`src/rtl/cic_interp_sequencer.sv`:
```
// rtl/cic_interp_sequencer.sv - tick, handshake and strobe sequencer for the CIC interpolation chain
// The first enabled cycle only loads the ratio, so the first tick lands div_cfg+1 cycles later.
module cic_interp_sequencer #(
  parameter int DATA_W  = 32,
  parameter int RATIO_W = 16,
  parameter int DIV_W   = 8,
  parameter int UCNT_W  = 16
) (
  input  logic               clk,
  input  logic               rst,
  input  logic               en,
  input  logic [RATIO_W-1:0] ratio_cfg,
  input  logic [DIV_W-1:0]   div_cfg,
  input  logic               in_valid,
  input  logic [DATA_W-1:0]  in_data,
  output logic               in_ready,
  output logic               comb_ena,
  output logic [DATA_W-1:0]  comb_in,
  output logic               integ_ena,
  output logic               zs_sel,
  output logic               out_ena,
  output logic               underrun,
  output logic [UCNT_W-1:0]  underrun_cnt,
  output logic [RATIO_W-1:0] phase
);

  localparam logic [RATIO_W-1:0] R_ONE = RATIO_W'(1);
  localparam logic [DIV_W-1:0]   D_ONE = DIV_W'(1);
  localparam logic [UCNT_W-1:0]  U_ONE = UCNT_W'(1);

  logic               run_q;
  logic [DIV_W-1:0]   div_cnt_q, div_cnt_d;
  logic [RATIO_W-1:0] phase_q, phase_d;
  logic [RATIO_W-1:0] ratio_q, ratio_d;
  logic               buf_full_q, buf_full_d;
  logic [DATA_W-1:0]  buf_q, buf_d;
  logic [DATA_W-1:0]  comb_in_q, comb_in_d;
  logic [UCNT_W-1:0]  ucnt_q, ucnt_d;
  logic               comb_ena_q, underrun_q;
  logic               tick1_q, slot1_q;
  logic               integ_ena_q, zs_sel_q, out_ena_q;

  logic               first, running, tick, slot, wrap, consume, accept;
  logic [RATIO_W-1:0] ratio_cfg_m;

  always_comb begin
    first       = en & ~run_q;
    running     = en & run_q;
    tick        = running & (div_cnt_q >= div_cfg);
    slot        = tick & (phase_q == '0);
    wrap        = phase_q >= (ratio_q - R_ONE);
    ratio_cfg_m = (ratio_cfg == '0) ? R_ONE : ratio_cfg;
    consume     = slot & buf_full_q;
    in_ready    = en & ~rst & (~buf_full_q | consume);
    accept      = in_valid & in_ready;
  end

  always_comb begin
    div_cnt_d = '0;
    if (running && !tick)
      div_cnt_d = div_cnt_q + D_ONE;

    phase_d = phase_q;
    ratio_d = ratio_q;
    if (!en) begin
      phase_d = '0;
    end else if (first) begin
      phase_d = '0;
      ratio_d = ratio_cfg_m;
    end else if (tick) begin
      // The ratio only reloads at the frame boundary so a frame is never cut short.
      if (wrap) begin
        phase_d = '0;
        ratio_d = ratio_cfg_m;
      end else begin
        phase_d = phase_q + R_ONE;
      end
    end

    buf_full_d = buf_full_q;
    buf_d      = buf_q;
    if (accept) begin
      buf_full_d = 1'b1;
      buf_d      = in_data;
    end else if (consume) begin
      buf_full_d = 1'b0;
    end

    comb_in_d = comb_in_q;
    ucnt_d    = ucnt_q;
    if (slot) begin
      comb_in_d = buf_full_q ? buf_q : '0;
      if (!buf_full_q && (ucnt_q != '1))
        ucnt_d = ucnt_q + U_ONE;
    end
  end

  always_ff @(posedge clk) begin
    if (rst) begin
      run_q       <= 1'b0;
      div_cnt_q   <= '0;
      phase_q     <= '0;
      ratio_q     <= '0;
      buf_full_q  <= 1'b0;
      buf_q       <= '0;
      comb_in_q   <= '0;
      ucnt_q      <= '0;
      comb_ena_q  <= 1'b0;
      underrun_q  <= 1'b0;
      tick1_q     <= 1'b0;
      slot1_q     <= 1'b0;
      integ_ena_q <= 1'b0;
      zs_sel_q    <= 1'b0;
      out_ena_q   <= 1'b0;
    end else begin
      run_q       <= en;
      div_cnt_q   <= div_cnt_d;
      phase_q     <= phase_d;
      ratio_q     <= ratio_d;
      buf_full_q  <= buf_full_d;
      buf_q       <= buf_d;
      comb_in_q   <= comb_in_d;
      ucnt_q      <= ucnt_d;
      comb_ena_q  <= slot;
      underrun_q  <= slot & ~buf_full_q;
      tick1_q     <= tick;
      slot1_q     <= slot;
      integ_ena_q <= tick1_q;
      zs_sel_q    <= slot1_q;
      out_ena_q   <= integ_ena_q;
    end
  end

  assign comb_ena     = comb_ena_q;
  assign comb_in      = comb_in_q;
  assign integ_ena    = integ_ena_q;
  assign zs_sel       = zs_sel_q;
  assign out_ena      = out_ena_q;
  assign underrun     = underrun_q;
  assign underrun_cnt = ucnt_q;
  assign phase        = phase_q;

endmodule

```
`config.mk`:
```
export PLATFORM = asap7
export DESIGN_NAME = cic_interp_sequencer
export DESIGN_NICKNAME = d
export VERILOG_FILES = /design/src/rtl/cic_interp_sequencer.sv
export SDC_FILE = /design/constraint.sdc
export NUM_CORES = 1
export LEC_CHECK = 0
export BUFFER_PORTS_ARGS = -buffer_cell BUFx4_ASAP7_75t_R
export CAP_MARGIN = 20
export CORE_UTILIZATION = 53
export CORNER = TC
export CTS_BUF_LIST = BUFx4_ASAP7_75t_R BUFx8_ASAP7_75t_R
export DETAILED_ROUTE_END_ITERATION = 16
export GPL_ROUTABILITY_DRIVEN = 1
export PLACE_DENSITY = 0.77
export SYNTH_ARGS = -nofsm -noshare
export SYNTH_HDL_FRONTEND = slang
export SYNTH_SLANG_ARGS = --single-unit
```
`constraint.sdc`:
```
# times in ps, capacitances in fF
create_clock -name clk -period 400 [get_ports clk]
set_clock_uncertainty 15 [all_clocks]
set_input_delay 40 -clock clk [delete_from_list [all_inputs] [get_ports clk]]
set_output_delay 40 -clock clk [all_outputs]
set_load 1 [all_outputs]
```
Word-level counts from Yosys, hierarchy flattened

Index checks and enable logic that the tools add are counted.
Widths: inputs -> output; s select.

Muxes and demuxes: 8
Order comparisons: 2
Bitwise operators: 15
Reduce and logical (&&, ||, !) cells: 13
Add/sub/neg operators: 4
Eq/ne operators: 1

Operators by type and width:

| kind                  | number |
|---|---|
| $mux 16               | 5 |
| $add 16x1->16 const B | 2 |
| $logic_not 16->1      | 2 |
| $mux 32               | 1 |
| $ge 16x16->1          | 1 |
| $ne 16x16->1 const B  | 1 |
| $sub 16x1->16 const B | 1 |
| $and 1x1->1           | 9 |
| $add 8x1->8 const B   | 1 |
| $ge 8x8->1            | 1 |
| $reduce_bool 2->1     | 3 |
| $not 1->1             | 5 |
| $reduce_and 3->1      | 1 |
| $reduce_or 3->1       | 1 |
| $logic_and 1x1->1     | 2 |
| $logic_not 1->1       | 2 |
| $mux 1                | 2 |
| $reduce_and 2->1      | 1 |
| $reduce_or 2->1       | 1 |
| $or 1x1->1            | 1 |

Logic and storage cells: 57
Input port bits: 60
Output and inout bits: 70
Register bits after elaboration: 128

Longest topological paths before layout

Gate-level depths: netlist (run 1).

Depth in word-level cells: 8
Mapped depth: 12
Depth with buffers taken out: 8

Least setup slack after synthesis (run 1)

Ideal clock, no wire load.

Kind: register to register
From: reg ratio_q[3]
To: reg phase_q[12], in the netlist phase[12]
Cell stages (with the launch flop): 11
Arrival: 385.1 ps
Required time: 364.8 ps
Buffers on the path: 2
Period minus slack after synthesis: 420.3 ps
Path slack: -20.3 ps
Setup time: 20.2 ps
Path through: DFFHQNx1 -> AND4x1 -> BUFx6f -> AO222x2 -> OA211x2 -> OA211x2 -> OA221x2 -> OR3x1 -> OAI21x1 -> BUFx3 -> AND3x2

Longest elaborated chain between the ends: 3

Ends and longest elaborated chain:

| element                  | RTL line | RTL |
|---|---|---|
| start: declaration       | 34       | `logic [RATIO_W-1:0] ratio_q, ratio_d;` |
| start signal: assignment | 119      | `ratio_q <= ratio_d;` |
| $sub 16x1->16            | 51       | `wrap = phase_q >= (ratio_q - R_ONE);` |
| $ge 16x16->1             | 51       |  |
| $mux 16                  | 72       | `if (wrap) begin` |
| end signal: assignment   | 118      | `phase_q <= phase_d;` |
| end: declaration         | 33       | `logic [RATIO_W-1:0] phase_q, phase_d;` |

Every way passes these cells.
A chain may end at the register's enable or synchronous reset.

Worst setup path in the final report (run 1)

From: reg ratio_q[6]
To: reg ratio_q[13]

Longest elaborated chain between the ends: 4

Ends and longest elaborated chain:

| element                            | RTL line |
|---|---|
| $sub 16x1->16                      | 51 |
| $ge 16x16->1                       | 51 |
| $reduce_bool 2->1 (no source line) | - |
| $reduce_and 3->1 (no source line)  | - |

Every way passes these cells.

==> flow_metrics.tcl, run 1 <==
set metrics [dict create \
    status "finished, violations left" \
    violations "negative setup slack" \
    critical_path.max_fanout 16 \
    tightest_slew_ps 197 \
    cts_tree "built" \
    wl_per_cell_microns 1.94 \
    area_growth_pct 28.6 \
    fin_ws_ps -0.171 \
    fmax_ghz 2.50 \
    dieArea_sq_um 244 \
    h-tree-depth 4 \
    cts_buffer_depth 2 \
    stdcell_count 1115 \
    power_leakage_nw 130 \
    peakVddDrop_uv 2520 \
    hold_path_class "in -> reg" \
    fin_util 0.690 \
    grt_max_degree 53 \
    grt_overflow 0 \
    ys_warn_count 1 \
    die_h_microns 15.6 \
    hold_viol 0 \
    final_max_slew_viol_count 0 \
    gp_congestion 0.545 \
    clock_latency_ps 78 \
    slew_headroom 0.386 \
    drc 0 \
    first_pass_iters 4 \
    die_w_microns 15.6 \
    portBuffers 129 \
    synth_seq_cells 128 \
    layout_common_cells "131 x BUFx4, 127 x DFFHQNx1, 103 x INVx1" \
    syn_area_sq_um 98.2 \
    clock_sinks 128 \
    power_density_mw_per_mm2 6780 \
    vias_per_cell 6.92 \
    cp-start-kind "register" \
    cts_root_buffer "BUFx4" \
    ys_seq_area_frac 0.380 \
    rows 50 \
    rsz0062_at_grt "true" \
    grt_pass1_vias 7368 \
    nets 1062 \
    routed_wl_mm 2.17 \
    synthArstFlopShare 0 \
    syn-num-nets 817 \
    diodes 0 \
    final_common_cell "BUFx4" \
    drt_iter0_drc 145 \
    antenna_left 0 \
    synthFlopType "DFFHQNx1" \
    start_util 0.536 \
    grt_pass1_wl_mm 3.41 \
    path_clk_slew_ps 17 \
    pre_cts_slack_ps -0.0550 \
    dp_cells 976 \
    synthTopCellsByArea "DFFHQNx1 38%, OR3x1 5.4%, OA21x2 5.1%" \
    setup_viol 1 \
    drive_gt1_frac 0.494 \
    required_ps 441 \
    cts_buffers 17 \
    fillers 847 \
    coreArea_sq_um 183 \
    final.period_utilization 1.00 \
    avgSynthCellArea_sq_um 0.130 \
    post-route-min-period_ps 400 \
    setup.worst_path.class "reg -> reg" \
    cp-end-kind "register" \
    crit_arrival_ps 441 \
    ios 130 \
    netlist_instances 757 \
    synth.distinct_cells 44 \
    drv_cap 0 \
    synth_top_area_cell "DFFHQNx1" \
    hold_slack_ps 4.26 \
    grt_util_all_layers 0.106 \
    dp_hpwl_mm 1.47 \
    netlist.area_leader.share 0.380 \
    vias 7715 \
]
-- kinds of logic (layout without fill, tap and decap cells) --
logic type | Yosys count | after routing | synth area share
AOI/OAI and AO/OA | 160 | 160 | 0.206
xor gates and xnor gates | 31 | 31 | 0.0506
adders and majority gates | 2 | 2 | 0.00267
buffers and inverters | 157 | 415 | 0.0965
DFF | 128 | 128 | 0.380
and+or+nand+nor | 279 | 279 | 0.264
-- state kept, by name, indices dropped and copies added, names as in the netlist --
name          flops
div_cnt_q         8
buf_q            32
ratio_q          16
underrun_cnt     16
zs_sel            1
out_ena           1
underrun          1
comb_in          32
phase            16
run_q             1
integ_ena         1
tick1_q           1
slot1_q           1
buf_full_q        1
-- stage by stage --
stage | area (sq um) | setup TNS, ps | total power [mW]
2_1_floorplan | 98.3 | -137 | 0.493
3_3_place_gp | 113 | 0 | 0.515
3_5_place_dp | 113 | -0.0550 | 0.516
4_1_cts | 123 | 0 | 0.849
5_1_grt | 126 | -70.5 | 0.874
6_report | 126 | -0.171 | 0.856
-- routing by layer --
metal | vias to the layer above | wire length, microns | global-route usage
M1 | 3070 | - | -
M2 | 4052 | 812 | 0.237
M3 | 490 | 1070 | 0.215
M4 | 101 | 195 | 0.0282
M5 | 2 | 85 | 0.0362
M6 | 0 | 0 | 0
M7 | - | 0 | 0
-- cells in the mapped netlist (4+ instances only) --
| library cell | count |
|---|---|
| AO22x1 | 5 |
| OR3x1 | 61 |
| AOI221x1 | 17 |
| OA21x2 | 49 |
| AND3x1 | 23 |
| NAND3x1 | 5 |
| XNOR2x2 | 26 |
| AND3x2 | 4 |
| OR5x1 | 4 |
| OA211x2 | 41 |
| NAND2x1 | 56 |
| AO221x1 | 5 |
| XOR2x2 | 5 |
| AND2x2 | 36 |
| AO21x1 | 16 |
| OR2x2 | 8 |
| BUFx3 | 8 |
| OAI21x1 | 10 |
| DFFHQNx1 | 128 |
| NOR2x1 | 44 |
| AND4x2 | 4 |
| INVx1 | 103 |
| BUFx6f | 6 |
| BUFx2 | 32 |
| AND4x1 | 17 |
| OR4x1 | 11 |
-- power by group --
| part | switching, mW | internal, mW |
|---|---|---|
| Sequential | 0.00879 | 0.391 |
| Combinational | 0.0547 | 0.0686 |
| Clock | 0.159 | 0.174 |
| Total | 0.222 | 0.633 |
-- worst paths after layout --
| kind | start | slack, ps | to | depth (start not counted) |
|---|---|---|---|---|
| worst max-delay path | ratio_q[6]$_SDFFE_PP0P_ | -0.2 | ratio_q[13]$_SDFFE_PP0P_ | 9 |
| worst min-delay path | en | 4 | run_q$_SDFF_PP0_ | 4 |
| worst max register to register | ratio_q[6]$_SDFFE_PP0P_ | -0.2 | ratio_q[13]$_SDFFE_PP0P_ | 9 |
| worst min register to register | tick1_q$_SDFF_PP0_ | 32 | integ_ena$_SDFF_PP0_ | 1 |
-- critical path: stages, from the launching register on --
cell      delay [ps]
DFFHQNx1          69
AND4x2            51
AND4x2            44
AOI211x1          16
OA211x2           39
OA221x2           35
OA31x2            25
AO221x1           33
BUFx6f            28
AOI221x1          20
-- repair_timing --
item,4_1_cts,5_1_grt
setup endpoints to repair,17,26
pin swaps,0,4
setup buffers,0,16
gates cloned,0,0
hold buffers,63,28
gates resized for setup,3,1
hold endpoints to repair,56,28
-- area by class of cell --
| class | count | area, sq um | area share |
|---|---|---|---|
| multi-input combinational | 472 | 51.6 | 0.409 |
| sequential | 128 | 37.3 | 0.296 |
| timing repair buffer | 278 | 25.2 | 0.200 |
| inverter | 105 | 4.62 | 0.0366 |
| clock buffer | 20 | 3.35 | 0.0266 |
| tap | 100 | 2.92 | 0.0231 |
| clock inverter | 12 | 1.22 | 0.00970 |
Note: power is estimated with default switching activity, not from simulation.
==> run 2, diff against run 1 <==
- CORE_UTILIZATION: 53 -> 52
- CTS_BUF_LIST: BUFx4_ASAP7_75t_R BUFx8_ASAP7_75t_R -> default
- PLACE_DENSITY: 0.77 -> 0.76
==> flow_metrics.tcl, run 2 (synthesis results as in run 1) <==
set metrics [dict create \
    drc 0 \
    drive_gt1_frac 0.499 \
    path_clk_slew_ps 14 \
    coreArea_sq_um 184 \
    fmax_ghz 2.46 \
    area_growth_pct 30.8 \
    critical_path.max_fanout 8 \
    fin_area_sq_um 128 \
    die_h_microns 15.7 \
    post-route-min-period_ps 407 \
    vias_per_cell 6.97 \
    required_ps 445 \
    cp-end-kind "register" \
    ios 130 \
    hold_path_class "in -> reg" \
    final.period_utilization 1.02 \
    grt_pass1_wl_mm 3.53 \
    clock_latency_ps 83 \
    peakVddDrop_uv 2930 \
    fin_ws_ps -6.84 \
    dpl-instance-area_sq_um 114 \
    nets 1076 \
    cts_tree "built" \
    drv_cap 0 \
    die_w_microns 15.7 \
    drt_iter0_drc 158 \
    p_total_uw 970 \
    clock_sinks 128 \
    cp-start-kind "register" \
    crit_arrival_ps 452 \
    violations "negative setup slack" \
    antenna_left 0 \
    slew_headroom 0.338 \
    dieArea_sq_um 248 \
    portBuffers 129 \
    grt_util_all_layers 0.108 \
    vias 7842 \
    cts_buffers 17 \
    rsz0062_at_grt "true" \
    setup_viol 16 \
    cts_root_buffer "BUFx4" \
    grt_max_degree 58 \
    finalSetupTns_ps -71.3 \
    start_util 0.532 \
    grt_overflow 0 \
    critPathBufInv 1 \
    hold_viol 0 \
    dp_hpwl_mm 1.54 \
    final_common_cell "BUFx4" \
    path_cells "AND4x2, AND5x1, AOI21x1, OA211x2, OA221x2, OA31x2, AO221x1, BUFx6f, AOI221x1" \
    routed_wl_mm 2.24 \
    h-tree-depth 4 \
    gp_congestion 0.553 \
    final_max_slew_viol_count 0 \
    tightest_slew_ps 212 \
    status "finished, violations left" \
    grt_pass1_vias 7534 \
    layout_common_cells "130 x BUFx4, 126 x DFFHQNx1, 103 x INVx1" \
    cp_slowest_cell "DFFHQNx1" \
    cp_top_family "compound AO/OA/AOI/OAI gates" \
    first_pass_iters 4 \
    rows 50 \
    cts_buffer_depth 2 \
    wl_per_cell_microns 1.99 \
    slowest_delay_ps 64 \
    pre_cts_slack_ps 1.56 \
    diodes 0 \
    power_density_mw_per_mm2 7550 \
    power_leakage_nw 134 \
    setup.worst_path.class "reg -> reg" \
]
==> run 2: metrics by stage <==
step / cells / utilization / hold slack, ps
after global routing: 1125 / 0.696 / 6.64
after CTS: 1101 / 0.684 / 0.0672
final: 1125 / 0.696 / 8.79
after floorplan: 757 / - / 31.6
after global placement: 978 / 0.616 / 35.4
after detailed placement: 978 / 0.616 / 36.7
==> run 2: what timing repair did <==
item	CTS	global route
setup buffers	1	18
gates cloned	0	1
hold endpoints to repair	51	5
pin swaps	1	10
resized for setup	3	3
setup endpoints to repair	17	29
hold buffers	94	5
==> run 2: where the power goes <==
group          switching (mW)  leakage [nW]  total (mW)  internal [mW]
combinational          0.0573          96.7       0.131         0.0732
sequential            0.00791          28.4       0.401          0.393
clock                   0.146          8.48       0.438          0.292
total                   0.211           134       0.970          0.758
==> run 2: routing by layer <==
| metal | up-vias | track usage | routed length (microns) | share of wire |
|---|---|---|---|---|
| M5 | 0 | 0.0274 | 80 | 0.036 |
| M4 | 94 | 0.0370 | 228 | 0.10 |
| M3 | 501 | 0.221 | 1110 | 0.50 |
| M6 | 0 | 0 | 0 | 0 |
| M1 | 3094 | - | - | - |
| M2 | 4153 | 0.241 | 817 | 0.37 |
| M7 | - | 0 | 0 | 0 |
==> run 2: final cells by class <==
type | count | area [sq um]
Clock buffer | 28 | 5.69
Tap cell | 100 | 2.92
Fill cell | 849 | 56.1
Timing Repair Buffer | 292 | 26.4
Sequential cell | 128 | 37.4
Multi-Input combinational cell | 472 | 51.4
Inverter | 105 | 4.62
==> run 2: worst paths after layout <==
check                           from                 endpoint  slack, ps  cells after the start
max          ratio_q[7]$_SDFFE_PP0P_  ratio_q[1]$_SDFFE_PP0P_         -7                      9
min                               en      underrun$_SDFF_PP0_          9                      4
min reg2reg       tick1_q$_SDFF_PP0_     integ_ena$_SDFF_PP0_         37                      1
max reg2reg  ratio_q[7]$_SDFFE_PP0P_  ratio_q[1]$_SDFFE_PP0P_         -7                      9
==> run 2: worst min-delay path, delay by kind of cell <==
kind / cells / cell delay, ps
buf+inv: 2 / 43
simple gates: 2 / 36
